===== src/rtl/fpu_add_pkg.sv =====
// Shared types and constants for the FP adder datapath: normalization FSM
// states and the normalized-result bundle handed to the rounding stage.
package fpu_add_pkg;

    localparam int MANT_W  = 27;                 // hidden bit at MANT_W-1, sticky at bit 0
    localparam int EXP_W   = 8;                  // biased exponent width
    localparam int CNT_W   = 5;                  // left-shift count width
    localparam int EXP_MAX = (1 << EXP_W) - 1;   // all-ones exponent encodes Inf

    typedef enum logic [1:0] {
        IDLE = 2'd0,
        NORM = 2'd1,
        DONE = 2'd2
    } state_e;

    typedef struct packed {
        logic [MANT_W-1:0] mant;
        logic [EXP_W-1:0]  exp;
        logic              sign;
        logic [CNT_W-1:0]  shift;
        logic              zero;
        logic              inf;
        logic              denorm;
    } norm_res_t;

endpackage


===== src/rtl/fp_add_norm_ctrl.sv =====
// Normalization sequencer between the significand adder and the rounder.
// A carry-out is folded in with one sticky right shift; otherwise the sum is
// shifted left one bit per cycle until the hidden bit is set or the exponent
// floor is reached. One transaction in flight at a time.
module fp_add_norm_ctrl #(
    parameter int MANT_W = fpu_add_pkg::MANT_W,
    parameter int EXP_W  = fpu_add_pkg::EXP_W,
    parameter int CNT_W  = fpu_add_pkg::CNT_W
) (
    input  logic              clk,
    input  logic              rst,
    input  logic              in_valid,
    output logic              in_ready,
    input  logic [MANT_W-1:0] in_mant,
    input  logic              in_ovf,
    input  logic [EXP_W-1:0]  in_exp,
    input  logic              in_sign,
    output logic              out_valid,
    input  logic              out_ready,
    output logic [MANT_W-1:0] out_mant,
    output logic [EXP_W-1:0]  out_exp,
    output logic              out_sign,
    output logic [CNT_W-1:0]  out_shift,
    output logic              out_zero,
    output logic              out_inf,
    output logic              out_denorm
);
    import fpu_add_pkg::*;

    // One extra exponent bit so the carry-out increment can reach or pass EXP_MAX.
    localparam logic [EXP_W:0]   EXP_INF   = {1'b0, {EXP_W{1'b1}}};
    localparam logic [EXP_W-1:0] EXP_ONE   = {{(EXP_W-1){1'b0}}, 1'b1};
    localparam logic [CNT_W-1:0] SHIFT_ONE = {{(CNT_W-1){1'b0}}, 1'b1};

    state_e            state_q, state_d;
    logic [MANT_W-1:0] mant_q, mant_d;
    logic [EXP_W-1:0]  exp_q, exp_d;
    logic              sign_q, sign_d;
    logic [CNT_W-1:0]  shift_q, shift_d;
    logic              zero_q, zero_d;
    logic              inf_q, inf_d;
    logic              denorm_q, denorm_d;
    logic [EXP_W:0]    exp_inc;

    // Next-state and datapath: capture/classify in IDLE, shift in NORM, hold in DONE.
    always_comb begin
        state_d  = state_q;
        mant_d   = mant_q;
        exp_d    = exp_q;
        sign_d   = sign_q;
        shift_d  = shift_q;
        zero_d   = zero_q;
        inf_d    = inf_q;
        denorm_d = denorm_q;
        exp_inc  = {1'b0, in_exp} + {{EXP_W{1'b0}}, 1'b1};

        case (state_q)
            IDLE: begin
                if (in_valid) begin
                    mant_d   = in_mant;
                    exp_d    = in_exp;
                    sign_d   = in_sign;
                    shift_d  = '0;
                    zero_d   = 1'b0;
                    inf_d    = 1'b0;
                    denorm_d = 1'b0;
                    state_d  = DONE;
                    if (in_ovf) begin
                        // Saturate to Inf also when in_exp was already all-ones.
                        if (exp_inc >= EXP_INF) begin
                            inf_d  = 1'b1;
                            mant_d = '0;
                            exp_d  = EXP_INF[EXP_W-1:0];
                        end else begin
                            mant_d = {1'b1, in_mant[MANT_W-1:2], in_mant[1] | in_mant[0]};
                            exp_d  = exp_inc[EXP_W-1:0];
                        end
                    end else if (in_mant == '0) begin
                        zero_d = 1'b1;
                        exp_d  = '0;
                    end else if (in_mant[MANT_W-1]) begin
                        // Already normalized: pass through untouched.
                    end else if (in_exp == '0) begin
                        denorm_d = 1'b1;
                    end else begin
                        state_d = NORM;
                    end
                end
            end
            NORM: begin
                if (mant_q[MANT_W-1]) begin
                    state_d = DONE;
                end else if (exp_q == EXP_ONE) begin
                    // Floor reached: drop to the denormal exponent without shifting.
                    exp_d    = '0;
                    denorm_d = 1'b1;
                    state_d  = DONE;
                end else begin
                    // Zero fill; the sticky bit only ever moves towards the MSB.
                    mant_d  = {mant_q[MANT_W-2:0], 1'b0};
                    exp_d   = exp_q - EXP_ONE;
                    shift_d = shift_q + SHIFT_ONE;
                end
            end
            DONE: begin
                if (out_ready) begin
                    state_d = IDLE;
                end
            end
            default: begin
                state_d = IDLE;
            end
        endcase
    end

    // State and result registers; reset abandons any transaction in flight.
    always_ff @(posedge clk or posedge rst) begin
        if (rst) begin
            state_q  <= IDLE;
            mant_q   <= '0;
            exp_q    <= '0;
            sign_q   <= 1'b0;
            shift_q  <= '0;
            zero_q   <= 1'b0;
            inf_q    <= 1'b0;
            denorm_q <= 1'b0;
        end else begin
            state_q  <= state_d;
            mant_q   <= mant_d;
            exp_q    <= exp_d;
            sign_q   <= sign_d;
            shift_q  <= shift_d;
            zero_q   <= zero_d;
            inf_q    <= inf_d;
            denorm_q <= denorm_d;
        end
    end

    assign in_ready   = (state_q == IDLE);
    assign out_valid  = (state_q == DONE);
    assign out_mant   = mant_q;
    assign out_exp    = exp_q;
    assign out_sign   = sign_q;
    assign out_shift  = shift_q;
    assign out_zero   = zero_q;
    assign out_inf    = inf_q;
    assign out_denorm = denorm_q;

endmodule


===== config.mk =====
export PLATFORM = ihp-sg13g2
export DESIGN_NAME = fp_add_norm_ctrl
export DESIGN_NICKNAME = d
export VERILOG_FILES = /design/src/rtl/fpu_add_pkg.sv /design/src/rtl/fp_add_norm_ctrl.sv
export SDC_FILE = /design/constraint.sdc
export NUM_CORES = 1
export LEC_CHECK = 0
export BUFFER_PORTS_ARGS = -buffer_cell sg13g2_buf_2
export CAP_MARGIN = 10
export CELL_PAD_IN_SITES_DETAIL_PLACEMENT = 1
export CELL_PAD_IN_SITES_GLOBAL_PLACEMENT = 1
export CORE_MARGIN = 25
export CORE_UTILIZATION = 30
export CTS_BUF_LIST = sg13g2_buf_16
export DETAILED_ROUTE_END_ITERATION = 12
export PLACE_DENSITY_LB_ADDON = 0.1
export SLEW_MARGIN = 20
export SYNTH_ARGS = -nofsm -noshare
export SYNTH_HDL_FRONTEND = slang
export SYNTH_SLANG_ARGS = --single-unit

===== constraint.sdc =====
create_clock -name clk -period 1.4 [get_ports clk]
set_input_delay 0.28 -clock clk [delete_from_list [all_inputs] [get_ports clk]]
set_output_delay 0.28 -clock clk [all_outputs]
set_load 0.02 [all_outputs]

==> reports/summary.txt, run 1 <==
Status -> finished, final reports clean
Cell taking the most area after synthesis -> dfrbpq_1
Slew margin rel. -> 89.29%
Mux share of post-synthesis cell area -> 1.542%
Root Buffer Master -> buf_16
Total gr overflow -> 0
GRT Metal3 Usage -> 9.606%
Total iterations of the first detailed-routing run -> 4
Main combinational cell family by area after synthesis -> compound AO/OA/AOI/OAI gates
Post-synthesis xor/xnor area fraction -> 0.3009%
Top-level port count -> 87
Wire length on Metal4 -> 142 um
P_leak -> 591.1 nW
Clock power share -> 23.7%
Routed length on Metal3 -> 6.126 mm
CTS Hold Bufs -> 0
Die height -> 176.8 um
Final nets -> 472
Metal2 WL -> 7.849 mm
Total track usage -> 6.130%
Pint -> 4.046 mW
Number of remaining DRC errors -> 0
Fin cells -> 431
Metal2 Resource Use GR -> 15.56%
Unrepaired setup endpoints after global routing -> false
Peak fanout along the critical path -> 8
Setup CP Type -> reg -> reg
Via count -> 2831
CP Data Arrival Time -> 1.29 ns
Pins over their fanout limit -> 0
Top post-synthesis cells by area -> dfrbpq_1 (47%), a22oi_1 (13%), o21ai_1 (9.8%), buf_8 (3.9%), nor4_1 (2.5%)
Setup TNS -> 0 ns
Top cells by count, synth -> a22oi_1 (59), o21ai_1 (52), dfrbpq_1 (46)
Final setup skew -> 0.003611 ns
Power Density -> 912.2 nW/um^2
Crit path time final -> 1.246 ns
DR WL/cell -> 32.76 um
GPL Wtd Cong -> 0.5085
Post-synthesis compound-gate area fraction -> 27.52%
Sw Pwr -> 1.651 mW
DR iter-0 viols -> 147
Syn Area/Cell -> 16.53 um^2
CP required -> 1.44 ns
Initial cell density of the core -> 30.65%
Initial antenna violation count -> 0
Global route hottest layer -> Metal2
CTS buffer count -> 9
DP Cell Count -> 417
First-pass GRT wire length -> 21.39 mm
Least-Margin Pin Slew -> 0.2685 ns
Die width -> 176.8 um
DR vias/cell -> 6.568
Yosys top cell area share -> 46.71%
Clock Sinks -> 46
#FFs+latches synth -> 46
Worst hold path class -> reg -> reg
Die footprint -> 31270 um^2
Final Hold Viols -> 0
Critical path endpoint category -> flop
Setup Viol. Count Final -> 0
Area Growth Syn to Fin -> 29.44%
Post-synthesis simple-gate area fraction -> 16.62%
Startpoint types -> flop
Input/output buffers -> 86
Synth Warn # -> 1
Sw frac -> 28.98%
Area of the multi-input gates -> 2224 um^2
Max frequency -> 802.7 MHz
WL final -> 14.12 mm
Core area -> 15750 um^2
Worst skew pair latency -> 0.16 ns
Sequential share of the synthesized area -> 46.71%
Gate Count Post-Synth -> 292
Metal4 Track Usage GR -> 0%
Period utilization -> 88.98%
Ratio of cells with drive above 1 in the final layout -> 26.68%
Post-route ant nets -> 0
Post-synth net total -> 333
Leading register cell type out of synthesis -> dfrbpq_1
Post-DP HPWL -> 11.78 mm
CTS tree -> built
Count leader, synth -> a22oi_1
Rows -> 33
Clock buffer depth -> 2
Max_cap viols -> 0
Tapcells -> 0
Ant diodes -> 0
Final Max Tran Viols -> 0
Fill count -> 1145
Clock Pin Slew Worst Setup and Hold Paths -> 0.02 ns
Distinct cells, synth -> 32
Sequential share of power -> 48.3%
Mapped Area -> 4826 um^2
Sequential cell area -> 2253 um^2
Vias in the first global route -> 2969
Comb pwr share -> 28.0%
Worst VDD drop -> 13.34 mV
H-tree depth -> 3
Pin count of the biggest net entering global routing -> 9
## cell type report
cell class | instances | share of cell area, %
Sequential cell | 46 | 36.07
Clock buffer | 9 | 6.535
Clock inverter | 2 | 0.1743
Inverter | 6 | 0.5228
Timing Repair Buffer | 149 | 21.09
Multi-Input combinational cell | 219 | 35.61
## metal layers
| layer | vias to the layer above | part of all wire, % |
|---|---|---|
| Metal1 | 1446 | - |
| Metal4 | 0 | 1.0 |
| Metal2 | 1350 | 56 |
| Metal3 | 35 | 43 |
| Metal5 | - | 0 |
## worst paths after layout
check	endpoint	startpoint	depth (start not counted)	slack [ns]
setup reg to reg	out_exp[5]	state_q[0]	5	0.15
setup / recovery	out_exp[5]	state_q[0]	5	0.15
min in group asynchronous	out_sign	rst	2	0.46
hold / removal	out_shift[4]	out_shift[4]	1	0.30
max in group asynchronous	out_mant[4]	rst	4	0.55
hold reg to reg	out_shift[4]	out_shift[4]	1	0.30
## power by group through the flow
stage / registers (mW) / clock network (mW) / logic (mW)
after floorplan: 2.99 / 0 / 0.628
after global placement: 2.76 / 0 / 1.61
after detailed placement: 2.77 / 0 / 1.62
after CTS: 2.76 / 1.38 / 1.62
after global routing: 2.81 / 1.42 / 1.78
final: 2.75 / 1.35 / 1.59
## layout by cell type (no fill, tap or decap), drive strengths merged
cell type	n
and3	1
mux2	4
or2	1
nand2b	6
nor2	13
a221oi	2
and2	6
a21o	5
nor4	11
a21oi	13
buf	158
inv	8
o21ai	52
nand3b	2
nand2	10
xnor2	1
nor2b	4
or3	4
nor3	7
nand3	8
nand4	6
dfrbpq	46
and4	3
a22oi	59
or4	1
## critical path: stages, from the launching register on
cell and delay, ns:
dfrbpq_1 0.27, nand2b_1 0.17, a21o_1 0.19, nor2_1 0.23, nand4_1 0.19, nand3b_1 0.07
## through the flow
stage / util (%) / power, mW / setup slack, ns / hold slack (ns) / area [um^2]
3_3_place_gp: 36.77 / 4.366 / 0.02531 / 0.2882 / 5790
6_report: 39.67 / 5.698 / 0.1542 / 0.2969 / 6247
2_1_floorplan: - / 3.617 / 0.1088 / 0.3387 / 4826
5_1_grt: 39.67 / 6.003 / 0.001377 / 0.2956 / 6247
3_5_place_dp: 36.77 / 4.384 / 0.007174 / 0.2906 / 5790
4_1_cts: 39.43 / 5.753 / 0.1085 / 0.2928 / 6209
## flip-flops by register name, summed over array words and instances (netlist names)
register and count:
out_mant 27, out_exp 8, out_shift 5, state_q 2
out_denorm 1, out_inf 1, out_sign 1, out_zero 1
## cell families (layout without fill, tap and decap cells)
| logic type | after synthesis | after routing |
|---|---|---|
| mux | 4 | 4 |
| flops | 46 | 46 |
| compound gates | 131 | 131 |
| buf+inv | 27 | 166 |
| simple gates | 83 | 83 |
| xor+xnor | 1 | 1 |
## what timing repair did
action | in CTS | in global routing
resized for setup | 0 | 4
endpoints found under the hold margin | 0 | 0
endpoints found under the setup margin | 0 | 18
setup buffers | 0 | 4
No activity file was read; power rests on OpenSTA's default activity.
==> run 2, diff against run 1 <==
- BUFFER_PORTS_ARGS: -buffer_cell sg13g2_buf_2 -> -buffer_cell sg13g2_buf_4
==> reports/summary.txt, run 2 (synthesis gave the netlist of run 1 again) <==
Status -> finished, final reports clean
Crit-path cells -> nor3_1, nand4_1, buf_1, and2_1, buf_4, buf_4, a22oi_1, o21ai_1
Flop-to-flop setup slack -> 0.16 ns
Area of placed instances -> 6303 um^2
Max_cap viols -> 0
CP required -> 1.43 ns
Worst hold path class -> reg -> reg
Final nets -> 463
Setup Viol. Count Final -> 0
Worst R2R Start -> out_exp[5]
Root Buffer Master -> buf_16
Final setup skew -> 0.002990 ns
Critical Path Most Common Cell -> buf_4
Input/output buffers -> 86
Pins over their fanout limit -> 0
Post-route ant nets -> 0
CTS tree -> built
Hold Path Depth -> 1
Period utilization -> 88.59%
Commonest non-fill, non-tap cells in the layout -> buf_4 (92), a22oi_1 (59), o21ai_1 (52)
Pin count of the biggest net entering global routing -> 9
Slew margin rel. -> 90.14%
Total iterations of the first detailed-routing run -> 4
Sw frac -> 27.90%
Hold slack -> 0.2933 ns
Critical path endpoint category -> flop
First-pass GRT wire length -> 21.90 mm
Metal4 Track Usage GR -> 0%
Number of remaining DRC errors -> 0
Post-DP HPWL -> 11.82 mm
CP Capture Point -> out_mant[6]
Top-level port count -> 87
Worst skew pair latency -> 0.16 ns
Max frequency -> 806.3 MHz
Clock Sinks -> 46
H-tree depth -> 3
Buffer and inverter count on the worst path -> 3
Worst VDD drop -> 9.546 mV
Post-route cell area -> 6735 um^2
Crit path time final -> 1.240 ns
Sw Pwr -> 1.663 mW
Global route hottest layer -> Metal2
Area Growth Syn to Fin -> 39.55%
Most common cell after layout, fill and taps aside -> buf_4
Rows -> 33
Routed length on Metal3 -> 6.380 mm
Metal2 Resource Use GR -> 15.54%
Die height -> 176.8 um
Initial antenna violation count -> 0
Total track usage -> 6.215%
P_leak -> 580.0 nW
Wire length on Metal4 -> 165 um
DR WL/cell -> 33.68 um
Worst R2R Path Depth -> 8
Vias in the first global route -> 3063
Highest cell delay on the worst timing path -> 0.21 ns
Setup TNS -> 0 ns
Total gr overflow -> 0
Ratio of cells with drive above 1 in the final layout -> 28.20%
WP depth -> 8
Via count -> 2805
Power Density -> 884.9 nW/um^2
GRT Metal3 Usage -> 9.930%
Metal2 WL -> 7.666 mm
Die footprint -> 31270 um^2
RR Endpoint -> out_mant[6]
Pint -> 4.296 mW
DR vias/cell -> 6.647
Die width -> 176.8 um
Clock Pin Slew Worst Setup and Hold Paths -> 0.02 ns
Ant diodes -> 0
Critical path origin -> out_exp[5]
Max FFs per register -> 27
Power, Total -> 5.960 mW
Tapcells -> 0
Comb pwr share -> 31.2%
Least-Margin Pin Slew -> 0.2472 ns
DR iter-0 viols -> 158
Clock buffer depth -> 2
CTS buffer count -> 9
Peak fanout along the critical path -> 8
Sequential share of power -> 46.1%
Core area -> 15750 um^2
GPL Wtd Cong -> 0.5113
Setup CP Type -> reg -> reg
Final Hold Viols -> 0
Startpoint types -> flop
Clock power share -> 22.6%
Unrepaired setup endpoints after global routing -> false
CP Data Arrival Time -> 1.28 ns
Crit-path slowest cell -> dfrbpq_1
WL final -> 14.21 mm
Top delay family on crit path -> simple AND/OR/NAND/NOR gates
Final Max Tran Viols -> 0
Initial cell density of the core -> 30.65%
[run 2: area by class of cell]
cell class / count / area [um^2]
clock buffers: 9 / 408.2
clock inverters: 2 / 10.89
fillers: 1090 / 9012
inverters: 6 / 32.66
multi-input cells: 219 / 2224
flip-flops and latches: 46 / 2253
repair buffers: 140 / 1805
[run 2: layer usage]
metal | part of all wire, % | vias to the layer above
Metal1 | - | 1431
Metal2 | 54 | 1351
Metal4 | 1.2 | 0
Metal5 | 0 | -
Metal3 | 45 | 23
[run 2: worst min-delay path by stage]
stage              endpoint         start  slack (ns)
3_3_place_gp   out_shift[4]  out_shift[4]        0.29
3_5_place_dp   out_shift[4]  out_shift[4]        0.30
4_1_cts            out_sign       in_sign        0.29
5_1_grt            out_sign       in_sign        0.30
6_report       out_shift[4]  out_shift[4]        0.29
2_1_floorplan    out_denorm    out_denorm        0.34
[run 2: through the flow]
stage / cells / utilization [%] / worst slack, ns
finish: 422 / 42.77 / 0.1597
global route: 422 / 42.77 / 0.005728
CTS: 421 / 42.69 / 0.09816
detailed placement: 410 / 40.03 / 0.04255
global placement: 410 / 40.03 / 0.03933
floorplan: 292 / - / 0.1088
[run 2: power groups by stage]
| stage | Sequential, mW | Clock, mW | Combinational (mW) |
|---|---|---|---|
| 3_5_place_dp | 2.77 | 0 | 1.90 |
| 2_1_floorplan | 2.99 | 0 | 0.628 |
| 5_1_grt | 2.81 | 1.42 | 2.05 |
| 4_1_cts | 2.76 | 1.37 | 1.91 |
| 6_report | 2.75 | 1.35 | 1.86 |
| 3_3_place_gp | 2.77 | 0 | 1.88 |
[run 2: timing repair]
item                                    4_1_cts  5_1_grt
hold buffers                                  0        0
endpoints found under the setup margin        0       19
gates resized for setup                       0        1
setup buffers                                 0        1
==> run 3, diff against run 2 <==
- CELL_PAD_IN_SITES_DETAIL_PLACEMENT: 1 -> 0
- CELL_PAD_IN_SITES_GLOBAL_PLACEMENT: 1 -> 2
==> reports/summary.txt, run 3 (synthesis gave the netlist of run 1 again) <==
Die width -> 176.8 um
Period utilization -> 89.13%
Worst hold path class -> reg -> reg
Core area -> 15750 um^2
Max FFs per register -> 27
WL final -> 13.61 mm
Critical path endpoint category -> flop
Commonest non-fill, non-tap cells in the layout -> buf_4 (90), a22oi_1 (59), o21ai_1 (52)
Max frequency -> 801.4 MHz
Top-level port count -> 87
Worst skew pair latency -> 0.16 ns
Post-route ant nets -> 0
Die footprint -> 31270 um^2
Critical path origin -> out_exp[6]
Startpoint types -> flop
Ant diodes -> 0
CP Data Arrival Time -> 1.28 ns
DR WL/cell -> 32.10 um
Initial cell density of the core -> 30.65%
CP Capture Point -> out_shift[1]
Least-Margin Pin Slew -> 0.3233 ns
Power, Total -> 5.911 mW
Slew margin rel. -> 87.11%
H-tree depth -> 3
Area Growth Syn to Fin -> 38.35%
Clock Sinks -> 46
DR vias/cell -> 6.498
Die height -> 176.8 um
Final nets -> 465
CTS Hold Bufs -> 0
Max_cap viols -> 0
RR Endpoint -> out_shift[1]
Pin count of the biggest net entering global routing -> 9
Number of remaining DRC errors -> 0
Ratio of cells with drive above 1 in the final layout -> 27.12%
Total iterations of the first detailed-routing run -> 4
Via count -> 2755
Setup TNS -> 0 ns
Setup CP Type -> reg -> reg
Status -> finished, final reports clean
CTS tree -> built
Dpl ws -> 0.02008 ns
Worst VDD drop -> 25.36 mV
Input/output buffers -> 86
Hold slack -> 0.2939 ns
Crit path time final -> 1.248 ns
Pins over their fanout limit -> 0
Worst R2R Path Depth -> 7
Worst R2R Start -> out_exp[6]
Final Hold Viols -> 0
Final Max Tran Viols -> 0
Setup Viol. Count Final -> 0
Peak fanout along the critical path -> 5
DP Cell Count -> 408
Root Buffer Master -> buf_16
Tapcells -> 0
Clock buffer depth -> 2
Most common cell after layout, fill and taps aside -> buf_4
Power Density -> 885.3 nW/um^2
P_leak -> 612.1 nW
CP required -> 1.43 ns
Clock Pin Slew Worst Setup and Hold Paths -> 0.02 ns
Rows -> 33
CTS buffer count -> 9
First-pass GRT wire length -> 20.96 mm
Total track usage -> 5.956%
Flop-to-flop setup slack -> 0.15 ns
Unrepaired setup endpoints after global routing -> false
Final setup skew -> 0.003255 ns
Total gr overflow -> 0
Fin cells -> 424
DR iter-0 viols -> 121
GPL Wtd Cong -> 0.4954
Final worst slack -> 0.1522 ns
Vias in the first global route -> 2901
Post-DP HPWL -> 11.29 mm
Initial antenna violation count -> 0
-- run 3: metrics by stage --
step / area (um^2) / util [%]
final: 6677 / 42.40
after global placement: 6213 / 39.45
after CTS: 6632 / 42.11
after global routing: 6677 / 42.40
after floorplan: 4826 / -
after detailed placement: 6213 / 39.45
-- run 3: cell type report --
| type | instances | area (um^2) |
|---|---|---|
| inverters | 6 | 32.66 |
| clock buffers | 9 | 408.2 |
| repair buffers | 142 | 1744 |
| clock inverters | 2 | 10.89 |
| flip-flops and latches | 46 | 2253 |
| multi-input cells | 219 | 2228 |
| fillers | 996 | 9070 |
-- run 3: worst min-delay path by stage --
stage               slack (ns)  cells after the start           end          from
detailed placement        0.29                      1  out_shift[4]  out_shift[4]
CTS                       0.30                      1  out_shift[4]  out_shift[4]
floorplan                 0.34                      2    out_denorm    out_denorm
global placement          0.29                      1  out_shift[4]  out_shift[4]
global route              0.30                      2      out_sign       in_sign
finish                    0.29                      1  out_shift[4]  out_shift[4]
-- run 3: timing repair --
action	in CTS	in global routing
setup buffers	0	5
gates resized for setup	0	2
setup endpoints to repair	0	21
-- run 3: per-layer routing --
layer	GRT usage (%)	routed length (um)
Metal3	9.919	6473
Metal4	0	93
Metal5	0	0
Metal2	14.37	7043
-- run 3: critical path, cell delays in order (launching register included) --
cell      delay (ns)
dfrbpq_1        0.21
nor2_1          0.10
nand4_1         0.17
o21ai_1         0.22
buf_2           0.16
buf_1           0.14
o21ai_1         0.09
o21ai_1         0.04
-- run 3: power breakdown --
part | internal (mW) | switching (mW)
clock network | 0.937 | 0.398
registers | 2.48 | 0.291
logic | 0.866 | 0.942
total | 4.28 | 1.63
